<file path="config.mk">
export PLATFORM = ihp-sg13g2
export DESIGN_NAME = dht22_responder
export DESIGN_NICKNAME = d
export VERILOG_FILES = /design/src/rtl/dht22_responder.sv
export SDC_FILE = /design/constraint.sdc
export NUM_CORES = 1
export LEC_CHECK = 0
export BUFFER_PORTS_ARGS = -buffer_cell sg13g2_buf_2
export CAP_MARGIN = 10
export CORE_AREA = 18 18 150 153
export CTS_CLUSTER_SIZE = 6
export DETAILED_ROUTE_END_ITERATION = 16
export DIE_AREA = 0 0 168 171
export PLACE_DENSITY_LB_ADDON = 0.12
export REMOVE_ABC_BUFFERS = 1
export SLEW_MARGIN = 20
export SYNTH_ARGS = -nofsm -noshare
export SYNTH_HDL_FRONTEND = slang
export SYNTH_SLANG_ARGS = --single-unit
</file>
<file path="constraint.sdc">
create_clock -name CLK100MHZ -period 6 [get_ports CLK100MHZ]
set_input_delay 1.2 -clock CLK100MHZ [delete_from_list [all_inputs] [get_ports CLK100MHZ]]
set_output_delay 1.2 -clock CLK100MHZ [all_outputs]
set_load 0.02 [all_outputs]
</file>
<file path="src/rtl/dht22_responder.sv">
// DHT22 sensor-side emulator: detects the host start pulse, sends the ACK,
// then a 40-bit humidity/temperature/checksum frame on an open-drain bus.
module dht22_responder #(
  parameter int unsigned START_MIN  = 50000,
  parameter int unsigned RESP_DELAY = 3000,
  parameter int unsigned ACK_LOW    = 8000,
  parameter int unsigned ACK_HIGH   = 8000,
  parameter int unsigned BIT_LOW    = 5000,
  parameter int unsigned ZERO_HIGH  = 2700,
  parameter int unsigned ONE_HIGH   = 7000
) (
  input  logic        CLK100MHZ,
  input  logic        CPU_RESETN,
  input  logic        bus_in,
  output logic        bus_drive_low,
  input  logic [15:0] humidity,
  input  logic [15:0] temperature,
  output logic        busy,
  output logic        frame_done
);

  localparam logic [19:0] C_START = 20'(START_MIN);
  localparam logic [19:0] C_RESP  = 20'(RESP_DELAY);
  localparam logic [19:0] C_ACKL  = 20'(ACK_LOW);
  localparam logic [19:0] C_ACKH  = 20'(ACK_HIGH);
  localparam logic [19:0] C_BITL  = 20'(BIT_LOW);
  localparam logic [19:0] C_ZERO  = 20'(ZERO_HIGH);
  localparam logic [19:0] C_ONE   = 20'(ONE_HIGH);

  typedef enum logic [3:0] {
    S_IDLE, S_START_LOW, S_WAIT_REL, S_RESP_DELAY,
    S_ACK_LO, S_ACK_HI, S_BIT_LO, S_BIT_HI, S_END_LO
  } state_t;

  state_t      state, state_nx;
  logic        sync1, s;
  logic [19:0] cnt, cnt_nx, hi_len;
  logic [5:0]  idx, idx_nx;
  logic [39:0] sr, sr_nx;
  logic [7:0]  checksum;
  logic        drive_nx, busy_nx, done_nx;

  // Idle bus is pulled up, so the synchronizer resets to the released level.
  always_ff @(posedge CLK100MHZ or negedge CPU_RESETN) begin
    if (!CPU_RESETN) begin
      sync1 <= 1'b1;
      s     <= 1'b1;
    end else begin
      sync1 <= bus_in;
      s     <= sync1;
    end
  end

  always_ff @(posedge CLK100MHZ or negedge CPU_RESETN) begin
    if (!CPU_RESETN) begin
      state         <= S_IDLE;
      cnt           <= '0;
      idx           <= '0;
      sr            <= '0;
      bus_drive_low <= 1'b0;
      busy          <= 1'b0;
      frame_done    <= 1'b0;
    end else begin
      state         <= state_nx;
      cnt           <= cnt_nx;
      idx           <= idx_nx;
      sr            <= sr_nx;
      bus_drive_low <= drive_nx;
      busy          <= busy_nx;
      frame_done    <= done_nx;
    end
  end

  assign checksum = humidity[15:8] + humidity[7:0] + temperature[15:8] + temperature[7:0];
  assign hi_len   = sr[39] ? C_ONE : C_ZERO;

  // Timed phases enter with cnt = 1 and leave on the cycle cnt hits the length.
  always_comb begin
    state_nx = state;
    cnt_nx   = cnt;
    idx_nx   = idx;
    sr_nx    = sr;
    busy_nx  = busy;
    done_nx  = 1'b0;
    case (state)
      S_IDLE: begin
        busy_nx = 1'b0;
        if (!s) begin
          state_nx = S_START_LOW;
          cnt_nx   = 20'd1;
        end
      end
      S_START_LOW: begin
        if (s) begin
          state_nx = S_IDLE;
          cnt_nx   = '0;
        end else if (cnt + 20'd1 >= C_START) begin
          state_nx = S_WAIT_REL;
          cnt_nx   = '0;
          busy_nx  = 1'b1;
        end else begin
          cnt_nx = cnt + 20'd1;
        end
      end
      S_WAIT_REL: begin
        if (s) begin
          sr_nx    = {humidity, temperature, checksum};
          idx_nx   = '0;
          cnt_nx   = 20'd1;
          state_nx = S_RESP_DELAY;
        end
      end
      S_RESP_DELAY: begin
        if (!s) begin
          state_nx = S_START_LOW;
          cnt_nx   = 20'd1;
          busy_nx  = 1'b0;
        end else if (cnt == C_RESP) begin
          state_nx = S_ACK_LO;
          cnt_nx   = 20'd1;
        end else begin
          cnt_nx = cnt + 20'd1;
        end
      end
      S_ACK_LO: begin
        if (cnt == C_ACKL) begin
          state_nx = S_ACK_HI;
          cnt_nx   = 20'd1;
        end else begin
          cnt_nx = cnt + 20'd1;
        end
      end
      S_ACK_HI: begin
        if (cnt == C_ACKH) begin
          state_nx = S_BIT_LO;
          cnt_nx   = 20'd1;
        end else begin
          cnt_nx = cnt + 20'd1;
        end
      end
      S_BIT_LO: begin
        if (cnt == C_BITL) begin
          state_nx = S_BIT_HI;
          cnt_nx   = 20'd1;
        end else begin
          cnt_nx = cnt + 20'd1;
        end
      end
      S_BIT_HI: begin
        if (cnt == hi_len) begin
          sr_nx    = {sr[38:0], 1'b0};
          idx_nx   = idx + 6'd1;
          cnt_nx   = 20'd1;
          state_nx = (idx + 6'd1 == 6'd40) ? S_END_LO : S_BIT_LO;
        end else begin
          cnt_nx = cnt + 20'd1;
        end
      end
      S_END_LO: begin
        if (cnt == C_BITL) begin
          state_nx = S_IDLE;
          cnt_nx   = '0;
          busy_nx  = 1'b0;
          done_nx  = 1'b1;
        end else begin
          cnt_nx = cnt + 20'd1;
        end
      end
      default: begin
        state_nx = S_IDLE;
        cnt_nx   = '0;
        busy_nx  = 1'b0;
      end
    endcase
    drive_nx = (state_nx == S_ACK_LO) || (state_nx == S_BIT_LO) || (state_nx == S_END_LO);
  end

endmodule

</file>
==> results of run 1 <==
==> cell usage in the layout (no fill, tap or decap) <==
cell type / count
a21o_1: 15
a21oi_1: 71
a21oi_2: 3
a221oi_1: 4
a22oi_1: 11
and2_1: 51
and2_2: 1
and3_1: 6
and4_1: 6
buf_1: 46
buf_2: 37
buf_4: 1
buf_8: 16
dfrbpq_1: 75
inv_1: 23
mux2_1: 3
nand2_1: 80
nand2_2: 1
nand2b_1: 8
nand3_1: 19
nand3b_1: 2
nand4_1: 10
nor2_1: 51
nor2_2: 4
nor2b_1: 12
nor3_1: 17
nor4_1: 6
nor4_2: 2
o21ai_1: 87
or2_1: 8
or3_1: 5
or4_1: 4
xnor2_1: 32
xor2_1: 9
==> layer usage <==
metal	global-route usage (%)	up-vias
Metal3	12.0	129
Metal5	0	-
Metal1	-	2456
Metal2	21.9	2140
Metal4	0.0325	2
==> power by group through the flow <==
stage	logic (mW)	clock network (mW)	registers, mW
2_1_floorplan	0.0957	0	0.662
3_3_place_gp	0.140	0	0.660
3_5_place_dp	0.144	0	0.660
4_1_cts	0.145	0.346	0.654
5_1_grt	0.161	0.369	0.654
6_report	0.146	0.339	0.654
==> flip-flops by register name, summed over array words and instances (netlist names) <==
| signal | count |
|---|---|
| busy | 1 |
| sr | 40 |
| state | 4 |
| frame_done | 1 |
| cnt | 20 |
| sync1 | 1 |
| s | 1 |
| idx | 6 |
| bus_drive_low | 1 |
==> final cells by class <==
type | instances | area, sq um
flip-flops and latches | 75 | 3670
fillers | 967 | 7460
clock buffers | 17 | 392
clock inverters | 5 | 27.2
repair buffers | 83 | 670
inverters | 18 | 98.0
multi-input cells | 528 | 5080
==> worst register-to-register path, delay by kind of cell, from the launching register on <==
family,cells,stage delay [ps]
AND/OR/NAND/NOR,7,1560
flip-flops,1,260
AO/OA/AOI/OAI,3,530
==> kinds of logic after synthesis <==
group                  share of synthesized area [%]
flip-flops                                      39.0
XOR/XNOR                                        6.32
AO/OA/AOI/OAI                                   19.6
buffers and inverters                           7.07
AND/OR/NAND/NOR                                 27.5
multiplexers                                   0.578
==> per-stage QoR <==
step	power (mW)	worst slack [ps]
global placement	0.800	3090
finish	1.14	3370
CTS	1.14	3400
detailed placement	0.804	3050
global route	1.18	3220
floorplan	0.757	3180
==> path summary, 6_finish.rpt <==
check	startpoint	end	slack, ps
max	humidity[1]	sr[4]	3370
min in group asynchronous	CPU_RESETN	sr[15]	1120
min	sync1	s	190
max reg2reg	cnt[2]	cnt[8]	3520
min reg2reg	sync1	s	190
max in group asynchronous	CPU_RESETN	state[3]	4120
==> run metrics, run 1 <==
buffer levels on the longest clock path 2; area of the die 0.0287 sq mm; initial antenna violation count 0; I/O Buffers 37; sw power 226 uW; Post-Syn Area ~0.0094 sq mm; max-fanout violation count 1; # nets final between 700 and 800; unrepaired setup endpoints after global routing false; hpwl dp approximately 13000 microns; Starting Density 54.2%; Synth top area share roughly 40%; register bit total from synthesis 75; Clock power frac 29.8%; number of DRC markers in iteration 0 roughly 230; ANT nets after route 0; CP max FO 8; max incr delay on CP 190 ps; wire length on Metal4 between 600 and 700 microns; gpl congestion roughly 0.49; P&R area growth vs syn 5.53%; Die Y roughly 170 microns; maximum capacitance violations 0; Hold Path Stages 0; hold slack between 150 and 200 ps; drt pass-1 iters 4; Worst Max-Slew Pin Slew approximately 450 ps; DRT Wirelength between 15000 and 20000 microns; global route overflow 0; post-synthesis sequential area ratio 39.0%; pwr dens around 110 mW/mm^2; CP Cell Sequence buf_2 -> xnor2_1 -> xnor2_1 -> and4_1 -> o21ai_1 -> a21oi_2 -> buf_1 -> a21o_1 -> o21ai_1 -> or2_1 -> a221oi_1 -> xnor2_1 -> o21ai_1; Crit path max-delay family compound AO/OA/AOI/OAI gates; Flop pwr share a little under three fifths; WS Path Type primary input to flip-flop; # DRC 0; post-CTS setup buffers 0; Net Sw Frac 19.8%; Worst Path Arrival approximately 2800 ps; leakage just over 500 nW; kind of start point of the critical path primary input; setup tns final 0 ps; CTS Hold Bufs 0; finished layout cell area 0.00994 sq mm; Final Critical Period between 2000 and 3000 ps; Bufs and invs on worst path 2; Metal3 wire length 7020 microns; post-route core utilization 57.1%; first-pass GRT wire length roughly 27000 microns; Internal Power just over 900 uW; vias in the first global route about 4600; largest net degree at the start of global routing 17; synth top area cells dfrbpq_1, o21ai_1, a21oi_1; Clk pin slew, worst setup/hold paths around 30 ps; drt via density 6.51; Ant. Diodes 0; Die Wd 168 microns; Max VDD drop between 1 and 1.5 mV; Worst-Skew Late Latency approximately 330 ps; DP Area between 0.009 and 0.01 sq mm; Worst path slowest cell and4_1; Root Buffer buf_4; number of clock sinks 75; crit end category flip-flop; Final Non-Filler Cells roughly 730; count leader, synth o21ai_1; depth of the CTS H-tree 4; synth cell count leaders o21ai_1, nand2_1, dfrbpq_1; Hold Path Class flip-flop to flip-flop; I/O pins 38; FMAX 0.380 GHz; share of layout cells above drive strength 1 under 10%; status complete, but fails checks; period utilisation layout 43.9%; core area about 0.017 sq mm; Logic pwr share approximately an eighth; highest metal used Metal5; Metal2 Wirelength 9020 microns; n_taps 0; post-synthesis cell type count 35; Cells after DPL approximately 700; Finish-stage setup viols 0; post-cts sizing count 0; yosys warns 1; Worst path depth 13; Via Count between 4000 and 5000; Synth Instances between 600 and 700; Syn Area/Cell approximately 14 sq um; Routed WL per cell between 20 and 25 microns; Global Route Usage Sum 8.17%; Worst Skew approximately 7.9 ps; final hold violations 0; Slew Limit Headroom 81.9%; worst r2r path cells 10; Main synth FF type dfrbpq_1; Rows 35; dominant cell type by area after synthesis dfrbpq_1; TritonCTS Buffers 17; max-slew violations 0; CP required 6210 ps; violated checks max-fanout violations; CTS tree done
No activity file was read; power rests on OpenSTA's default activity.
==> run 2: changes to the inputs <==
--- a/config.mk
+++ b/config.mk
@@ -5,12 +5,13 @@
 export SDC_FILE = /design/constraint.sdc
 export NUM_CORES = 1
 export LEC_CHECK = 0
+export ABC_AREA = 1
 export BUFFER_PORTS_ARGS = -buffer_cell sg13g2_buf_2
 export CAP_MARGIN = 10
-export CORE_AREA = 18 18 150 153
+export CORE_AREA = 18 18 145 148
 export CTS_CLUSTER_SIZE = 6
 export DETAILED_ROUTE_END_ITERATION = 16
-export DIE_AREA = 0 0 168 171
+export DIE_AREA = 0 0 163 166
 export PLACE_DENSITY_LB_ADDON = 0.12
 export REMOVE_ABC_BUFFERS = 1
 export SLEW_MARGIN = 20
==> constraint.sdc (replaced) <==
create_clock -name CLK100MHZ -period 2.1 [get_ports CLK100MHZ]
set_input_delay 0.42 -clock CLK100MHZ [delete_from_list [all_inputs] [get_ports CLK100MHZ]]
set_output_delay 0.42 -clock CLK100MHZ [all_outputs]
set_load 0.02 [all_outputs]
==> run metrics, run 2 <==
Main synth FF type dfrbpq_1 (unchanged); dominant cell type by area after synthesis dfrbpq_1 (unchanged); core area 0.0163 sq mm (was 0.0174 sq mm); n_taps 0 (unchanged); pwr dens 325 mW/mm^2 (was 114 mW/mm^2); Synth top area share 42.2% (was 39.0%); Root Buffer buf_4 (unchanged); Max VDD drop 11.1 mV (was 1.34 mV); WHS Endpoint sync1 (was s); initial antenna violation count 0 (unchanged); leakage 449 nW (was 519 nW); ANT nets after route 0 (unchanged); Metal2 Wirelength 8740 microns (was 9020 microns); buffer levels on the longest clock path 2 (unchanged); max incr delay on CP 190 ps (about the same); maximum capacitance violations 0 (unchanged); kind of start point of the critical path flip-flop (was primary input); Rows 34 (was 35); max-fanout violation count 1 (unchanged); period utilisation layout between 90% and 100%; I/O pins 38 (unchanged); Starting Density 53.5% (was 54.2%); hpwl dp 12700 microns (was 13000 microns); first-pass GRT wire length 26500 microns (was 27500 microns); unrepaired setup endpoints after global routing true (was false); gpl congestion 0.537 (was 0.493); final hold violations 0 (unchanged); Hold Path Origin bus_in (was sync1); CTS Hold Bufs 0 (unchanged); CP Cell Sequence nand3_1 -> nor2_2 -> nand4_1 -> nor2_2 -> nand2_2 -> nor2_2 -> nand3_1 -> nor3_2 -> buf_2 -> nand2_2 -> xor2_1 -> nand2_2 -> nor2_2 -> nand3_1 -> buf_2 -> nand2_2 -> nand2b_1 -> o21ai_1 (was buf_2 -> xnor2_1 -> xnor2_1 -> and4_1 -> o21ai_1 -> a21oi_2 -> buf_1 -> a21o_1 -> o21ai_1 -> or2_1 -> a221oi_1 -> xnor2_1 -> o21ai_1); number of DRC markers in iteration 0 224 (was 233); status complete, but fails checks (unchanged); yosys warns 1 (unchanged); I/O Buffers 37 (unchanged); DRT Wirelength 16200 microns (was 16700 microns); depth of the CTS H-tree 4 (unchanged); RR Endpoint cnt[14] (was cnt[8]); sequential cell area 0.00368 sq mm (was 0.00367 sq mm); drt pass-1 iters 4 (unchanged); area of the die 0.0271 sq mm (was 0.0287 sq mm); Die Wd 163 microns (was 168 microns); # DRC 0 (unchanged); largest register by flop count sr (unchanged); Hold Path Class primary input to flip-flop (was flip-flop to flip-flop); Worst Skew 3.08 ps (was 7.91 ps); DP Area 0.00926 sq mm (was 0.00952 sq mm); register bit total from synthesis 75 (unchanged); Routed WL per cell 21.1 microns (was 23.1 microns); Die Y 166 microns (was 171 microns); post-synthesis cell type count 30 (was 35); P&R area growth vs syn 12.6% (was 5.53%); Worst path slowest cell dfrbpq_1 (was and4_1); CTS tree done (unchanged); wire length on Metal4 695 microns (was 693 microns); share of layout cells above drive strength 1 10.5% (was 8.95%); FMAX between 0.4 and 0.5 GHz; synth top area cells dfrbpq_1, nand2_1, a21oi_1 (was dfrbpq_1, o21ai_1, a21oi_1); Power, Total 3.19 mW (was 1.14 mW); biggest regs sr: 40 flops, cnt: 20 flops, idx: 6 flops (unchanged); vias in the first global route 4498 (was 4638); post-synthesis sequential area ratio 42.2% (was 39.0%); Hold Path Stages 2 (was 0); commonest non-fill, non-tap cell in the layout nand2_1 (was o21ai_1); Metal3 wire length 6690 microns (was 7020 microns); setup tns final 0 ps (unchanged); Worst Max-Slew Pin Slew 396 ps (was 453 ps); count leader, synth nand2_1 (was o21ai_1); finished layout cell area 0.00981 sq mm (was 0.00994 sq mm); Largest register FFs 40 (unchanged); WS Path Type flip-flop to flip-flop (was primary input to flip-flop); Worst-Skew Late Latency 340 ps (was 330 ps); CP required 2300 ps (was 6210 ps); Cells after DPL 729 (was 704); commonest cells after routing, fill and taps aside nand2_1, inv_1, nor2_1, dfrbpq_1, a21oi_1 (was o21ai_1, nand2_1, dfrbpq_1, a21oi_1); R2R Setup Slk 20 ps (was 3520 ps); Syn Area/Cell 13.2 sq um (was 13.9 sq um); Final Non-Filler Cells 765 (was 726); max-slew violations 0 (unchanged); worst r2r path cells 18 (was 10); Post-Syn Area 0.00871 sq mm (was 0.00942 sq mm); Via Count 4603 (was 4727); global route overflow 0 (unchanged); Fillers 915 (was 967); Ant. Diodes 0 (unchanged); synth cell count leaders nand2_1, inv_1, dfrbpq_1, nor2_1, a21oi_1 (was o21ai_1, nand2_1, dfrbpq_1); Global Route Usage Sum 8.28% (was 8.17%); Worst Path Arrival 2280 ps (was 2840 ps); Synth Instances 659 (was 679); drt via density 6.02 (was 6.51); violated checks max-fanout violations (unchanged); # nets final 797 (was 758); area of the multi-input gates 0.00436 sq mm (was 0.00508 sq mm); Clk pin slew, worst setup/hold paths 30 ps (about the same); Slew Limit Headroom 84.2% (was 81.9%); worst reg2reg path startpoint cnt[1] (was cnt[2]); largest net degree at the start of global routing 17 (unchanged); TritonCTS Buffers 17 (unchanged); Finish-stage setup viols 0 (unchanged); number of clock sinks 75 (unchanged); crit end category flip-flop (unchanged); Final Critical Period approximately 2100 ps; CP max FO 4 (was 8)
[run 2: changes by cell type after synthesis, moves of 9 or more]
| cell | before | now |
|---|---|---|
| buf_2 | 13 | 1 |
| nand2_1 | 80 | 111 |
| nand3_1 | 19 | 39 |
| nor2_1 | 51 | 75 |
| o21ai_1 | 87 | 60 |
| and2_1 | 51 | 2 |
| inv_1 | 18 | 84 |
| nand2b_1 | 8 | 17 |
| buf_1 | 36 | 20 |
| a21o_1 | 15 | 4 |
| a22oi_1 | 11 | 0 |
[run 2: metal layers]
layer   vias to the layer above  GRT usage [%]  part of all wire (%)
Metal5                        -              0                  0.18
Metal1                     2385              -                     -
Metal4                        4         0.0490                   4.3
Metal2                     2076           21.5                    54
Metal3                      138           12.5                    41
[run 2: worst max path at each step]
| stage | startpoint | end | slack (ps) |
|---|---|---|---|
| finish | cnt[1] | cnt[14] | 20 |
| global route | cnt[2] | cnt[14] | -170 |
| CTS | cnt[5] | cnt[14] | 80 |
| detailed placement | humidity[1] | sr[7] | -80 |
| global placement | humidity[1] | sr[7] | -20 |
| floorplan | state[2] | idx[5] | -2290 |
[run 2: what timing repair did]
action                                  4_1_cts  5_1_grt
gates resized for setup                       0        5
endpoints found under the setup margin        0       31
setup buffers                                 0       14
[run 2: area by class of cell]
| type | instances | share of cell area, % |
|---|---|---|
| multi-input cells | 475 | 44.5 |
| inverters | 85 | 4.74 |
| clock buffers | 17 | 4.00 |
| flip-flops and latches | 75 | 37.5 |
| repair buffers | 108 | 9.01 |
| clock inverters | 5 | 0.278 |
[run 2: logic make-up (layout without fill, tap and decap cells)]
group,count (synthesis),after routing,synth area share (%)
buf+inv,109,215,7.96
compound gates,130,130,13.8
xor+xnor,44,44,7.33
simple gates,297,297,27.9
mux,4,4,0.833
flops,75,75,42.2
[run 2: worst max-delay path: cells and delay by family (launching register included)]
| family | cells | cell delay, ps |
|---|---|---|
| DFF | 1 | 190 |
| xor gates and xnor gates | 1 | 120 |
| and+or+nand+nor | 14 | 1320 |
| AOI/OAI and AO/OA | 1 | 50 |
| buffers and inverters | 2 | 260 |
[run 2: per-stage QoR]
step,setup slack [ps],util [%],hold WS [ps]
final,21.7,60.2,193
after global routing,-175,60.2,164
after CTS,84.8,59.4,176
after detailed placement,-84.1,56.9,198
after global placement,-19.6,56.9,192
after floorplan,-2290,-,184
[run 2: report_power, final]
part	internal, mW	switching (mW)	total, mW
clock network	0.581	0.386	0.967
logic	0.154	0.214	0.368
registers	1.85	0.00706	1.85
total	2.58	0.607	3.19
==> run 3: changes to the inputs <==
--- a/config.mk
+++ b/config.mk
@@ -9,6 +9,7 @@
 export BUFFER_PORTS_ARGS = -buffer_cell sg13g2_buf_2
 export CAP_MARGIN = 10
 export CORE_AREA = 18 18 145 148
+export CTS_BUF_LIST = sg13g2_buf_4
 export CTS_CLUSTER_SIZE = 6
 export DETAILED_ROUTE_END_ITERATION = 16
 export DIE_AREA = 0 0 163 166
==> run metrics, run 3 (synthesis results as in run 2) <==
Worst Max-Slew Pin Slew 401 ps (was 396 ps); # DRC 0 (unchanged); WS Path Type flip-flop to flip-flop (unchanged); Rows 34 (unchanged); Worst-Skew Late Latency 290 ps (was 340 ps); max-fanout violation count 1 (unchanged); hpwl dp 12700 microns (unchanged); CP max FO 4 (unchanged); pwr dens 295 mW/mm^2 (was 325 mW/mm^2); drt via density 5.99 (was 6.02); largest register by flop count sr (unchanged); # nets final 797 (unchanged); number of DRC markers in iteration 0 232 (was 224); global route overflow 0 (unchanged); ANT nets after route 0 (unchanged); Largest register FFs 40 (unchanged); period utilisation layout 99.6% (was 99.0%); Starting Density 53.5% (unchanged); CTS Hold Bufs 0 (unchanged); Max VDD drop 5.90 mV (was 11.1 mV); P&R area growth vs syn 11.0% (was 12.6%); gpl congestion 0.537 (unchanged); Clock power frac 22.2% (was 30.3%); Hold Path Stages 0 (was 2); TritonCTS Buffers 17 (unchanged); DRT Wirelength 16000 microns (was 16200 microns); finished layout cell area 0.00967 sq mm (was 0.00981 sq mm); n_taps 0 (unchanged); I/O Buffers 37 (unchanged); status complete, but fails checks (unchanged); Finish-stage setup viols 0 (unchanged); commonest non-fill, non-tap cell in the layout nand2_1 (unchanged); Worst Path Arrival 2240 ps (was 2280 ps); CTS tree done (unchanged); max incr delay on CP 190 ps (about the same); share of layout cells above drive strength 1 10.5% (unchanged); core area 0.0163 sq mm (unchanged); hold slack 209 ps (was 193 ps); Crit path max-delay family simple AND/OR/NAND/NOR gates (unchanged); depth of the CTS H-tree 4 (unchanged); worst r2r path cells 18 (unchanged); Slew Limit Headroom 84.0% (was 84.2%); leakage 451 nW (was 449 nW); largest net degree at the start of global routing 17 (unchanged); unrepaired setup endpoints after global routing true (unchanged); Power, Total 2.85 mW (was 3.19 mW); area of the die 0.0271 sq mm (unchanged); kind of start point of the critical path flip-flop (unchanged); final hold violations 0 (unchanged); crit end category flip-flop (unchanged); I/O pins 38 (unchanged); Bufs and invs on worst path 2 (unchanged); sw power 551 uW (was 607 uW); max-slew violations 0 (unchanged); FMAX 0.478 GHz (was 0.481 GHz); DP Area 0.00926 sq mm (unchanged); first-pass GRT wire length 26300 microns (was 26500 microns); Via Count 4579 (was 4603); commonest cells after routing, fill and taps aside nand2_1, inv_1, nor2_1, dfrbpq_1, a21oi_1 (unchanged); maximum capacitance violations 0 (unchanged); Global Route Usage Sum 8.18% (was 8.28%); buffer levels on the longest clock path 2 (unchanged); vias in the first global route 4509 (was 4498); biggest regs sr: 40 flops, cnt: 20 flops, idx: 6 flops (unchanged); Ant. Diodes 0 (unchanged); Die Y 166 microns (unchanged); CP required 2250 ps (was 2300 ps); Root Buffer buf_4 (unchanged); Die Wd 163 microns (unchanged); Logic pwr share 12.9% (was 11.5%); Final Critical Period 2090 ps (was 2080 ps); number of clock sinks 75 (unchanged); Routed WL per cell 21.0 microns (was 21.1 microns); Worst path depth 18 (unchanged); initial antenna violation count 0 (unchanged); drt pass-1 iters 5 (was 4); violated checks max-fanout violations (unchanged); Internal Power 2.30 mW (was 2.58 mW); Worst Skew 6.30 ps (was 3.08 ps); CP Cell Sequence nand3_1 -> nor2_2 -> nand4_1 -> nor2_2 -> nand2_2 -> nor2_2 -> nand3_1 -> nor3_2 -> buf_2 -> nand2_2 -> xor2_1 -> nand2_2 -> nor2_2 -> nand3_1 -> buf_2 -> nand2_2 -> nand2b_1 -> o21ai_1 (unchanged); Net Sw Frac 19.3% (was 19.0%); Clk pin slew, worst setup/hold paths 40 ps (was 30 ps); Worst path slowest cell dfrbpq_1 (unchanged); Hold Path Class flip-flop to flip-flop (was primary input to flip-flop); Flop pwr share 64.9% (was 58.1%)
==> run 3: repair_timing <==
| item | 4_1_cts | 5_1_grt |
|---|---|---|
| setup buffers | 0 | 14 |
| resized for setup | 0 | 6 |
| endpoints found under the hold margin | 0 | 0 |
| endpoints found under the setup margin | 0 | 31 |
==> run 3: final timing paths <==
check                                 from      end  slack, ps
worst max-delay path                cnt[1]  cnt[14]          9
worst min-delay path                 sync1        s        210
worst max register to register      cnt[1]  cnt[14]          9
worst min register to register       sync1        s        210
max in group asynchronous       CPU_RESETN  cnt[19]       1120
min in group asynchronous       CPU_RESETN   sr[27]        370
==> run 3: final cells by class <==
type                            instances  area [sq um]
Fill cell                             926          6620
Multi-Input combinational cell        475          4360
Sequential cell                        75          3680
Timing Repair Buffer                  108           889
Inverter                               85           464
Clock buffer                           17           247
Clock inverter                          5          27.2
==> run 3: power by group through the flow <==
stage | Sequential, mW | Clock (mW) | Combinational [mW]
final | 1.85 | 0.634 | 0.367
after global routing | 1.85 | 0.710 | 0.411
after CTS | 1.85 | 0.652 | 0.362
after detailed placement | 1.87 | 0 | 0.361
after global placement | 1.87 | 0 | 0.356
after floorplan | 1.87 | 0 | 0.247
==> run 3: layer usage <==
metal   up-vias  wire (microns)  GRT usage, %
Metal3      123            6770          12.5
Metal4        2             564        0.0490
Metal1     2388               -             -
Metal5        -               8             0
Metal2     2066            8690          21.0
==> run 3: stage by stage <==
stage | setup WS, ps | utilization [%] | TNS [ps] | std cells
final | 8.68 | 59.3 | 0 | 765
after global routing | -187 | 59.3 | -2320 | 765
after CTS | 79.1 | 58.5 | 0 | 751
after detailed placement | -84.1 | 56.9 | -84.1 | 729
after global placement | -19.6 | 56.9 | -19.6 | 729
after floorplan | -2290 | - | -107250 | 635
